===== src/rtl/chip8_timer_bank.sv =====
// chip8_timer_bank
//   Parametrised tick generator and CHIP-8 countdown register bank.
//   Each tick channel divides clk by a runtime-programmable divider and emits
//   a registered single-cycle strobe. The countdown registers (delay, sound)
//   decrement on the wrap of tick channel CD_SRC, saturate at zero and pulse
//   cd_expired on the 1->0 step.
//
// Ports
//   clk        in   system clock, rising edge
//   rst_n      in   asynchronous active-low reset
//   tick_en    in   per-channel run enable
//   div_we     in   divider write strobe
//   div_sel    in   channel addressed by the divider write
//   div_wdata  in   new divider value (0 behaves as 1)
//   tick       out  registered one-cycle tick strobes
//   cd_we      in   countdown write strobe
//   cd_sel     in   countdown register addressed by the write
//   cd_wdata   in   countdown load value
//   cd_value   out  countdown values, register 0 in the LSBs
//   cd_active  out  combinational, value != 0 per register
//   cd_expired out  registered one-cycle pulse on a 1->0 decrement
module chip8_timer_bank #(
    parameter int NUM_TICKS     = 3,
    parameter int DIV_WIDTH     = 24,
    parameter logic [NUM_TICKS*DIV_WIDTH-1:0] DEFAULT_DIVS = {24'd50, 24'd833333, 24'd2},
    parameter int NUM_COUNTDOWN = 2,
    parameter int CNT_WIDTH     = 8,
    parameter int CD_SRC        = 1,
    localparam int DIV_SEL_W    = (NUM_TICKS > 1) ? $clog2(NUM_TICKS) : 1,
    localparam int CD_SEL_W     = (NUM_COUNTDOWN > 1) ? $clog2(NUM_COUNTDOWN) : 1
) (
    input  logic                               clk,
    input  logic                               rst_n,
    input  logic [NUM_TICKS-1:0]               tick_en,
    input  logic                               div_we,
    input  logic [DIV_SEL_W-1:0]               div_sel,
    input  logic [DIV_WIDTH-1:0]               div_wdata,
    output logic [NUM_TICKS-1:0]               tick,
    input  logic                               cd_we,
    input  logic [CD_SEL_W-1:0]                cd_sel,
    input  logic [CNT_WIDTH-1:0]               cd_wdata,
    output logic [NUM_COUNTDOWN*CNT_WIDTH-1:0] cd_value,
    output logic [NUM_COUNTDOWN-1:0]           cd_active,
    output logic [NUM_COUNTDOWN-1:0]           cd_expired
);

    logic [DIV_WIDTH-1:0] div_q [NUM_TICKS];
    logic [DIV_WIDTH-1:0] cnt_q [NUM_TICKS];
    logic [DIV_WIDTH-1:0] eff   [NUM_TICKS];
    logic [NUM_TICKS-1:0] div_hit;
    logic [NUM_TICKS-1:0] wrap;
    logic [CNT_WIDTH-1:0] cd_q  [NUM_COUNTDOWN];
    logic                 dec;

    // A divider write to a channel takes priority over its wrap, so the wrap
    // (and hence the countdown decrement on CD_SRC) is masked on that edge.
    always_comb begin
        // NOTE: every always_comb output gets a default before any branch so
        // no path leaves it unassigned, which would infer a latch.
        div_hit = '0;
        wrap    = '0;
        for (int i = 0; i < NUM_TICKS; i++) begin
            eff[i]     = (div_q[i] == '0) ? DIV_WIDTH'(1) : div_q[i];
            div_hit[i] = div_we && (int'(div_sel) == i);
            wrap[i]    = tick_en[i] && !div_hit[i] && (cnt_q[i] == eff[i] - DIV_WIDTH'(1));
        end
    end

    assign dec = wrap[CD_SRC];

    always_ff @(posedge clk or negedge rst_n) begin
        if (!rst_n) begin
            // NOTE: the divider array is reset (not left uninitialised like a
            // RAM) because the channels must run at their defaults straight
            // out of reset.
            for (int i = 0; i < NUM_TICKS; i++) begin
                div_q[i] <= DEFAULT_DIVS[i*DIV_WIDTH +: DIV_WIDTH];
                cnt_q[i] <= '0;
            end
            tick <= '0;
        end else begin
            // NOTE: state is updated with non-blocking assignments so every
            // register samples pre-edge values regardless of statement order.
            for (int i = 0; i < NUM_TICKS; i++) begin
                if (div_hit[i]) begin
                    div_q[i] <= div_wdata;
                    cnt_q[i] <= '0;
                    tick[i]  <= 1'b0;
                end else if (!tick_en[i]) begin
                    cnt_q[i] <= '0;
                    tick[i]  <= 1'b0;
                end else if (wrap[i]) begin
                    cnt_q[i] <= '0;
                    tick[i]  <= 1'b1;
                end else begin
                    cnt_q[i] <= cnt_q[i] + DIV_WIDTH'(1);
                    tick[i]  <= 1'b0;
                end
            end
        end
    end

    // Countdown registers: a host write wins over a simultaneous decrement,
    // and zero saturates so the sound buzzer never wraps back on.
    always_ff @(posedge clk or negedge rst_n) begin
        if (!rst_n) begin
            for (int j = 0; j < NUM_COUNTDOWN; j++) begin
                cd_q[j] <= '0;
            end
            cd_expired <= '0;
        end else begin
            for (int j = 0; j < NUM_COUNTDOWN; j++) begin
                if (cd_we && (int'(cd_sel) == j)) begin
                    cd_q[j]       <= cd_wdata;
                    cd_expired[j] <= 1'b0;
                end else if (dec && (cd_q[j] != '0)) begin
                    cd_q[j]       <= cd_q[j] - CNT_WIDTH'(1);
                    cd_expired[j] <= (cd_q[j] == CNT_WIDTH'(1));
                end else begin
                    cd_expired[j] <= 1'b0;
                end
            end
        end
    end

    always_comb begin
        cd_value  = '0;
        cd_active = '0;
        for (int j = 0; j < NUM_COUNTDOWN; j++) begin
            cd_value[j*CNT_WIDTH +: CNT_WIDTH] = cd_q[j];
            cd_active[j]                       = (cd_q[j] != '0);
        end
    end

endmodule


===== config.mk =====
export PLATFORM = ihp-sg13g2
export DESIGN_NAME = chip8_timer_bank
export DESIGN_NICKNAME = d
export VERILOG_FILES = /design/src/rtl/chip8_timer_bank.sv
export SDC_FILE = /design/constraint.sdc
export NUM_CORES = 1
export LEC_CHECK = 0
export BUFFER_PORTS_ARGS = -buffer_cell sg13g2_buf_2
export CORE_UTILIZATION = 53
export CTS_CLUSTER_DIAMETER = 40
export DETAILED_ROUTE_END_ITERATION = 6
export PLACE_DENSITY = 0.71
export SLEW_MARGIN = 25
export SYNTH_ARGS = -nofsm -noshare
export SYNTH_HDL_FRONTEND = slang
export SYNTH_SLANG_ARGS = --single-unit

===== constraint.sdc =====
create_clock -name clk -period 6.28 [get_ports clk]
set_clock_uncertainty 0.2 [all_clocks]
set_input_delay 0.628 -clock clk [delete_from_list [all_inputs] [get_ports clk]]
set_output_delay 0.628 -clock clk [all_outputs]
set_load 0.02 [all_outputs]

==> reports/qor.yml, run 1 <==
power_density_mw_per_mm2: 145
grt_pass1_vias: 9008
yosysTopAreaCell: "dfrbpq_1"
ys_ff_latch: 165
path_class: "flip-flop to flip-flop"
die-area_sq_mm: 0.0521
die_width_um: 228
arrival_ns: 3.05
fin_crit_sh: 0.478
crit_path_max_fanout: 8
drt_iter0_drc: 618
fmax_mhz: 333
htreeDepth: 5
min_period_ns: 3.00
setup_violations: 0
ir_worst_vdd_v: 0.00394
min_from: "div_q[24]"
antenna_found_initial: 0
drive_above_1_share: 0.118
num_vias: 8939
drc_errors: 0
nFillCells: 1886
hp-class: "flip-flop to flip-flop"
syn_to_final_growth_pct: 7.05
hold_buffers: 0
cts_root_buf: "buf_8"
tightest_slew_ns: 0.495
synth_cells: 1241
die_h_um: 228
clk_pin_slew_ns: 0.03
clk_latency_ns: 0.37
synth_cell_types: 40
cts-resized-gates: 0
wl_per_cell_um: 28.8
cts.sinks: 165
crit_chain: "nand2b_2 > or4_1 > nor4_2 > or2_1 > mux2_1 > o21ai_1 > nand4_1 > nor4_2 > buf_1 > buf_1 > nor2b_1"
taps: 0
cts_made_buffers: 49
io-pin-count: 65
postSynthAreaPerCell_sq_um: 16.0
viasPerCell: 6.84
track_usage: 0.0961
firstDrtPassIters: 5
finalSetupTns_ns: 0
nets: 1346
drtAntennaViolNets: 0
clk_path_buf_depth: 3
crit_slowest_cell: "nor4_2"
diodes: 0
crit_path_end_kind: "flip-flop"
max-cap-violations: 0
seqCellArea_sq_mm: 0.00808
synth_top_area_frac: 0.408
final_common_cell: "dfrbpq_1"
cts_tree: "done"
worstReg2RegStart: "div_q[2]"
yosysSeqAreaShare: 0.408
worstPathRequired_ns: 6.33
core_sq_mm: 0.0365
start_util: 0.543
status: "finished, violations left"
timing.final.hold_violations: 0
synth-warning-count: 1
startpoint: "div_q[2]"
maxSlewViolCount: 0
stdcell_count: 1307
gp_congestion: 0.516
p_leak_nw: 1080
netlist_area_sq_mm: 0.0198
synth_area_leaders: "dfrbpq_1 (41%), mux2_1 (7.1%), xor2_1 (5.1%)"
startpoint_type: "flip-flop"
cts_setup_buffers: 0
num_rows: 50
syn_nets: 1283
dp_hpwl_um: 29300
violations: "fanout limit"
grt_start_max_net_pins: 17
grt_first_pass_wirelength_um: 59300
final_cell_mix: "dfrbpq_1 (165), nor2_1 (103), nand2_1 (86)"
worst-path-buf-inv: 2
total_power_mw: 3.08
wirelength_um: 37600
placed_cells: 1253
max_stage_delay_ns: 0.38
rsz0062_at_grt: "no"
multiInputGateArea_sq_mm: 0.0103
fanout_violations: 1
overflow: 0
whs_ns: 0.119
maxSlewHeadroom: 0.802
io_buffers: 64
path_delay_family: "simple AND/OR/NAND/NOR gates"
## state kept, by name (all words and copies together) (netlist names)
name        flops
cd_expired      2
cd_value       16
cnt_q          72
div_q          72
tick            3
## cell families after synthesis
| family | count (synthesis) | share of synthesized area |
|---|---|---|
| and+or+nand+nor | 603 | 0.298 |
| buffers and inverters | 153 | 0.0708 |
| muxes | 79 | 0.0725 |
| xor gates and xnor gates | 137 | 0.100 |
| DFF | 165 | 0.408 |
| AOI/OAI and AO/OA | 104 | 0.0505 |
## cells in the mapped netlist
| library cell | instances |
|---|---|
| nand3_1 | 56 |
| and3_1 | 5 |
| nor2_1 | 103 |
| and2_1 | 46 |
| a22oi_1 | 9 |
| nor4_2 | 5 |
| a21o_1 | 2 |
| buf_4 | 17 |
| mux2_1 | 77 |
| nand2_2 | 2 |
| o21ai_1 | 58 |
| nor2_2 | 2 |
| or2_1 | 11 |
| mux2_2 | 2 |
| or3_1 | 15 |
| nor4_1 | 33 |
| nor3_2 | 22 |
| buf_8 | 10 |
| xnor2_1 | 68 |
| or4_2 | 1 |
| inv_1 | 31 |
| or2_2 | 1 |
| nor3_1 | 49 |
| nand2_1 | 86 |
| and4_1 | 19 |
| inv_8 | 1 |
| nand2b_1 | 34 |
| a221oi_1 | 6 |
| nor2b_1 | 22 |
| nand3b_1 | 21 |
| nand4_1 | 44 |
| a21oi_1 | 29 |
| nor2b_2 | 2 |
| or3_2 | 2 |
| buf_1 | 66 |
| or4_1 | 21 |
| nand2b_2 | 1 |
| xor2_1 | 69 |
| dfrbpq_1 | 165 |
| buf_2 | 28 |
## stage by stage
step           instance area, sq um  setup slack [ns]  utilization
6_report                      21200              3.28        0.581
5_1_grt                       21200              3.03        0.581
4_1_cts                       21200              3.30        0.581
3_5_place_dp                  19700              3.29        0.539
3_3_place_gp                  19700              3.37        0.539
2_1_floorplan                 19800              3.84            -
## layout make-up
| cell class | instances | share of cell area |
|---|---|---|
| Multi-Input combinational cell | 923 | 0.487 |
| Sequential cell | 165 | 0.381 |
| Clock buffer | 49 | 0.0709 |
| Timing Repair Buffer | 133 | 0.0510 |
| Inverter | 32 | 0.00881 |
| Clock inverter | 5 | 0.00128 |
## final timing paths
check	cells after the start	endpoint	slack (ns)
setup / recovery	11	tick[2]	3.28
hold / removal	2	div_q[24]	0.12
setup reg to reg	11	tick[2]	3.28
hold reg to reg	2	div_q[24]	0.12
max in group asynchronous	7	div_q[69]	4.26
min in group asynchronous	1	cnt_q[24]	0.29
## layer usage
metal   vias to the layer above  GRT usage  routed length (um)
Metal5                        -          0                  40
Metal1                     4541          -                   -
Metal2                     4098      0.233               18700
Metal3                      295      0.155               16900
Metal4                        5    0.00436                1890
## power by group
part | total [mW] | internal, mW | switching [mW]
logic | 0.346 | 0.164 | 0.182
registers | 1.62 | 1.54 | 0.0853
clock network | 1.11 | 0.757 | 0.352
total | 3.08 | 2.46 | 0.619
## worst reg2reg max path: stages, from the launching register on
cell      delay (ns)
dfrbpq_1        0.20
nand2b_2        0.16
or4_1           0.31
nor4_2          0.35
or2_1           0.19
mux2_1          0.18
o21ai_1         0.10
nand4_1         0.13
nor4_2          0.38
buf_1           0.27
buf_1           0.26
nor2b_1         0.14
Note: power is estimated with default switching activity, not from simulation.
==> inputs of run 2 (changes only) <==
ABC_AREA = 1   (was default)
PLACE_DENSITY = 0.72   (was 0.71)
clock period = 3.1 ns   (was 6.28 ns; I/O delays follow)
==> run 2 against run 1 <==
Net effect: the run still ends with fanout limit unresolved; sequential cell count did not move; setup slack got worse by 3.0 ns; sequential power rose by 100%; non-clock buffer count rose by 27; critical endpoint is now cd_value[6]; highest routed layer is now Metal4.
==> reports/qor.yml, run 2 <==
status: "finished, violations left"
violations: "fanout limit"
crit_path_end_kind: "flip-flop"
cts_tree: "done"
io-pin-count: 65
multiInputGateArea_sq_mm: 0.00905
rsz0062_at_grt: "no"
min_period_ns: 2.85
ys_ff_latch: 165
drc_errors: 0
netlist_area_sq_mm: 0.0183
fanout_violations: 1
yosys-top-cells-count: "nand2_1 (310), dfrbpq_1 (165), nor2_1 (161)"
synth_cell_types: 28
die_h_um: 221
drive_above_1_share: 0.106
firstDrtPassIters: 6
clk_path_buf_depth: 3
syn_to_final_growth_pct: 14.5
clk_latency_ns: 0.37
max-cap-violations: 0
synth_top_area_frac: 0.441
synth_cells: 1361
nets: 1570
tightest_slew_ns: 0.325
dp_hpwl_um: 27400
path_class: "flip-flop to flip-flop"
io_buffers: 64
finalSetupTns_ns: 0
syn_nets: 1403
htreeDepth: 5
grt_first_pass_wirelength_um: 55900
num_vias: 9010
fmax_mhz: 351
final_cell_mix: "nand2_1 (309), dfrbpq_1 (165), nor2_1 (160)"
overflow: 0
track_usage: 0.0960
power_density_mw_per_mm2: 302
nFillCells: 1832
clk_pin_slew_ns: 0.03
synth_area_leaders: "dfrbpq_1 (44%), nand2_1 (12%), xnor2_1 (7.3%)"
fin_crit_sh: 0.918
gp_congestion: 0.474
cts_root_buf: "buf_8"
start_util: 0.545
ys.flop_type: "dfrbpq_1"
p_leak_nw: 892
cts_made_buffers: 49
hp-class: "input pin to flip-flop"
setup_violations: 0
post-place-ws_ns: 0.180
timing.final.hold_violations: 0
ir_worst_vdd_v: 0.00627
antenna_found_initial: 0
grt_pass1_vias: 8960
yosysTopAreaCell: "dfrbpq_1"
worstPathRequired_ns: 3.15
final_common_cell: "nand2_1"
reg2reg_setup_slack_ns: 0.25
seqCellArea_sq_mm: 0.00808
yosys.cell_count.top_type: "nand2_1"
core_sq_mm: 0.0336
arrival_ns: 2.89
startpoint_type: "flip-flop"
die-area_sq_mm: 0.0488
crit_path_max_fanout: 8
cts.sinks: 165
synth-warning-count: 1
die_width_um: 221
diodes: 0
maxSlewViolCount: 0
drt_iter0_drc: 466
setup_ws_ns: 0.255
maxSlewHeadroom: 0.870
yosysSeqAreaShare: 0.441
wirelength_um: 34700
taps: 0
wl_per_cell_um: 22.7
drtAntennaViolNets: 0
postSynthAreaPerCell_sq_um: 13.5
grt_start_max_net_pins: 17
num_rows: 48
viasPerCell: 5.89
run 2: area by class of cell:
cell class	count	share of cell area
clock buffers	49	0.0717
clock inverters	5	0.00130
inverters	152	0.0395
multi-input cells	1000	0.431
flip-flops and latches	165	0.385
repair buffers	160	0.0712
run 2: cell families after synthesis:
logic type	synth area share
AND/OR/NAND/NOR	0.343
buffers and inverters	0.0660
flip-flops	0.441
AO/OA/AOI/OAI	0.0673
XOR/XNOR	0.0831
run 2: final timing paths:
check	from	end	depth (start not counted)
max in group asynchronous	rst_n	div_q[30]	4
setup reg to reg	div_q[37]	cd_value[6]	21
min in group asynchronous	rst_n	div_q[69]	2
setup / recovery	div_q[37]	cd_value[6]	21
hold / removal	div_wdata[22]	div_q[46]	3
hold reg to reg	div_q[0]	div_q[0]	2
run 2: where the power goes:
group / internal (mW) / switching [mW]
clock network: 1.53 / 0.706
registers: 3.14 / 0.147
logic: 0.327 / 0.477
run 2: worst max-delay path, cell delays in order (launching register included):
cell      delay [ns]
dfrbpq_1        0.20
inv_1           0.07
nor2_1          0.04
nand2_1         0.06
nor2_1          0.09
nand3_1         0.06
buf_4           0.10
nand4_1         0.30
nor2_2          0.24
nand2_1         0.18
nand2_1         0.06
nand2_1         0.11
xnor2_1         0.11
nand3_1         0.10
nor2b_1         0.08
nand2_1         0.07
nor2_1          0.13
nand4_1         0.12
buf_1           0.17
nand2_2         0.11
nand2_1         0.07
nand2_1         0.04
run 2: per-layer routing:
layer	track usage	vias up	wire length, um
Metal5	0	-	0
Metal3	0.143	189	14200
Metal1	-	4798	-
Metal4	0.00117	0	1030
Metal2	0.252	4023	19500
run 2: per-stage QoR:
step / util / hold slack [ns] / area (sq um) / power [mW] / instances
2_1_floorplan: - / 0.0679 / 18300 / 3.82 / 1361
3_3_place_gp: 0.567 / 0.0849 / 19100 / 4.07 / 1452
3_5_place_dp: 0.567 / 0.0820 / 19100 / 4.09 / 1452
4_1_cts: 0.623 / 0.00259 / 20900 / 6.35 / 1527
5_1_grt: 0.624 / 0.00613 / 21000 / 6.57 / 1531
6_report: 0.624 / 0.0144 / 21000 / 6.33 / 1531
run 2: timing repair:
action | 4_1_cts | 5_1_grt
endpoints found under the hold margin | 49 | 1
gates resized for setup | 0 | 2
endpoints found under the setup margin | 0 | 25
hold buffers | 21 | 1
setup buffers | 0 | 3
==> inputs of run 3 (changes only) <==
CTS_BUF_LIST = sg13g2_buf_16   (was default)
==> run 3 against run 2 <==
Net effect: first-iteration DRC count fell by 13%; sequential power hardly changed; utilization grew 1.7 points; die area unchanged; setup slack got worse by 0.017 ns; clock power is 39% higher; global-route usage rose by 0.094 points; design area grew 2.7%; sequential share of layout area decreased by 1.0 points; largest cell class unchanged; cell count decreased by 0.59%; combinational power hardly changed; the flow still finishes with violations (fanout limit).
==> reports/qor.yml, run 3 (synthesis results as in run 2) <==
stdcell_count: 1522
p_sw_frac: 0.202
status: "finished, violations left"
cts_tree: "done"
crit_top_cell: "nand2_1"
placed_cells: 1452
drt_iter0_drc: 405
power_density_mw_per_mm2: 335
max_stage_delay_ns: 0.31
grt_start_max_net_pins: 17
antenna_found_initial: 0
clk_pin_slew_ns: 0.02
ir_worst_vdd_v: 0.00858
nets: 1561
crit_chain: "inv_1 > nor2_1 > nand2_1 > nor2_1 > nand3_1 > buf_4 > nand4_1 > nor2_2 > nand2_1 > nand2_1 > nand2_1 > xnor2_1 > nand3_1 > nor2b_1 > nand2_1 > nor2_1 > nand4_1 > buf_1 > nand2_2 > nand2_1 > nand2_1"
setup_violations: 0
whs_endpoint: "div_q[29]"
min_from: "div_wdata[5]"
drive_above_1_share: 0.106
drc_errors: 0
hp-class: "input pin to flip-flop"
fmax_mhz: 349
final_cell_mix: "nand2_1 (309), dfrbpq_1 (165), nor2_1 (160)"
worstPathRequired_ns: 3.06
maxSlewHeadroom: 0.863
metal3_length_um: 14200
core_sq_mm: 0.0336
taps: 0
fin_crit_sh: 0.923
grt_first_pass_wirelength_um: 56300
seqPwrFrac: 0.456
crit_path_max_fanout: 8
path_class: "flip-flop to flip-flop"
nFillCells: 1765
dp_hpwl_um: 27400
min_period_ns: 2.86
htreeDepth: 5
finalSetupTns_ns: 0
cts.sinks: 165
wl_per_cell_um: 23.0
num_vias: 9089
start_util: 0.545
gp_congestion: 0.474
syn_to_final_growth_pct: 17.6
clk_latency_ns: 0.29
diodes: 0
die_h_um: 221
cts_made_buffers: 49
io-pin-count: 65
crit_slowest_cell: "nand4_1"
switching_power_mw: 1.46
firstDrtPassIters: 7
p_leak_nw: 881
p_clk_frac: 0.432
drtAntennaViolNets: 0
arrival_ns: 2.83
final_common_cell: "nand2_1"
maxSlewViolCount: 0
track_usage: 0.0970
internal_power_mw: 5.76
tightest_slew_ns: 0.344
overflow: 0
rsz0062_at_grt: "no"
cts_root_buf: "buf_16"
viasPerCell: 5.97
die-area_sq_mm: 0.0488
crit_path_end_kind: "flip-flop"
io_buffers: 64
r2r-end: "cd_value[6]"
timing.final.hold_violations: 0
wirelength_um: 35000
clk_path_buf_depth: 3
reg2reg_depth: 21
reg2reg_setup_slack_ns: 0.24
num_rows: 48
hold_depth: 2
worstReg2RegStart: "div_q[37]"
startpoint_type: "flip-flop"
p_comb_frac: 0.111
die_width_um: 221
fanout_violations: 1
drt-metal2-wl_um: 19700
grt_pass1_vias: 8934
routed-wl-metal4_um: 1040
total_power_mw: 7.22
max-cap-violations: 0
violations: "fanout limit"
post-route-util: 0.641
run 3: repair_timing:
item / in CTS / in global routing
setup buffers: 0 / 3
setup endpoints to repair: 0 / 27
hold buffers: 13 / 0
endpoints found under the hold margin: 15 / 0
resized for setup: 0 / 2
run 3: cell type report:
type | count | area, sq um | share of cell area
Clock inverter | 5 | 27.2 | 0.00126
Sequential cell | 165 | 8080 | 0.375
Inverter | 152 | 829 | 0.0385
Timing Repair Buffer | 151 | 1350 | 0.0625
Clock buffer | 49 | 2220 | 0.103
Multi-Input combinational cell | 1000 | 9050 | 0.420
run 3: worst max-delay path by stage:
| stage | to | depth (start not counted) | startpoint |
|---|---|---|---|
| 2_1_floorplan | cnt_q[23] | 18 | cnt_q[0] |
| 5_1_grt | cnt_q[0] | 16 | div_q[10] |
| 3_3_place_gp | cd_value[4] | 20 | div_q[37] |
| 4_1_cts | cd_value[6] | 20 | div_q[37] |
| 3_5_place_dp | cd_value[6] | 20 | div_q[37] |
| 6_report | cd_value[6] | 21 | div_q[37] |
run 3: metal layers:
metal / up-vias / track usage / share of wire
Metal1: 4790 / - / -
Metal2: 4080 / 0.256 / 0.56
Metal3: 217 / 0.143 / 0.41
Metal4: 2 / 0.000450 / 0.030
Metal5: - / 0 / 0.00017
run 3: power by group through the flow:
stage	Sequential [mW]	Clock (mW)	Combinational, mW
floorplan	3.29	0	0.531
global placement	3.30	0	0.764
detailed placement	3.31	0	0.776
CTS	3.29	3.14	0.797
global route	3.32	3.23	0.897
finish	3.29	3.12	0.802
run 3: metrics by stage:
| stage | hold slack [ns] | instance area [sq um] | setup WS [ns] |
|---|---|---|---|
| 6_report | 0.0197 | 21600 | 0.238 |
| 3_3_place_gp | 0.0849 | 19100 | 0.186 |
| 2_1_floorplan | 0.0679 | 18300 | 0.731 |
| 5_1_grt | 0.0143 | 21600 | 0.0128 |
| 4_1_cts | 0.00325 | 21500 | 0.163 |
| 3_5_place_dp | 0.0820 | 19100 | 0.180 |
run 3: worst max-delay path, delay by kind of cell, from the launching register on:
family	cells	cell delay [ns]
XOR/XNOR	1	0.12
AND/OR/NAND/NOR	17	1.85
flip-flops	1	0.20
buffers and inverters	3	0.35
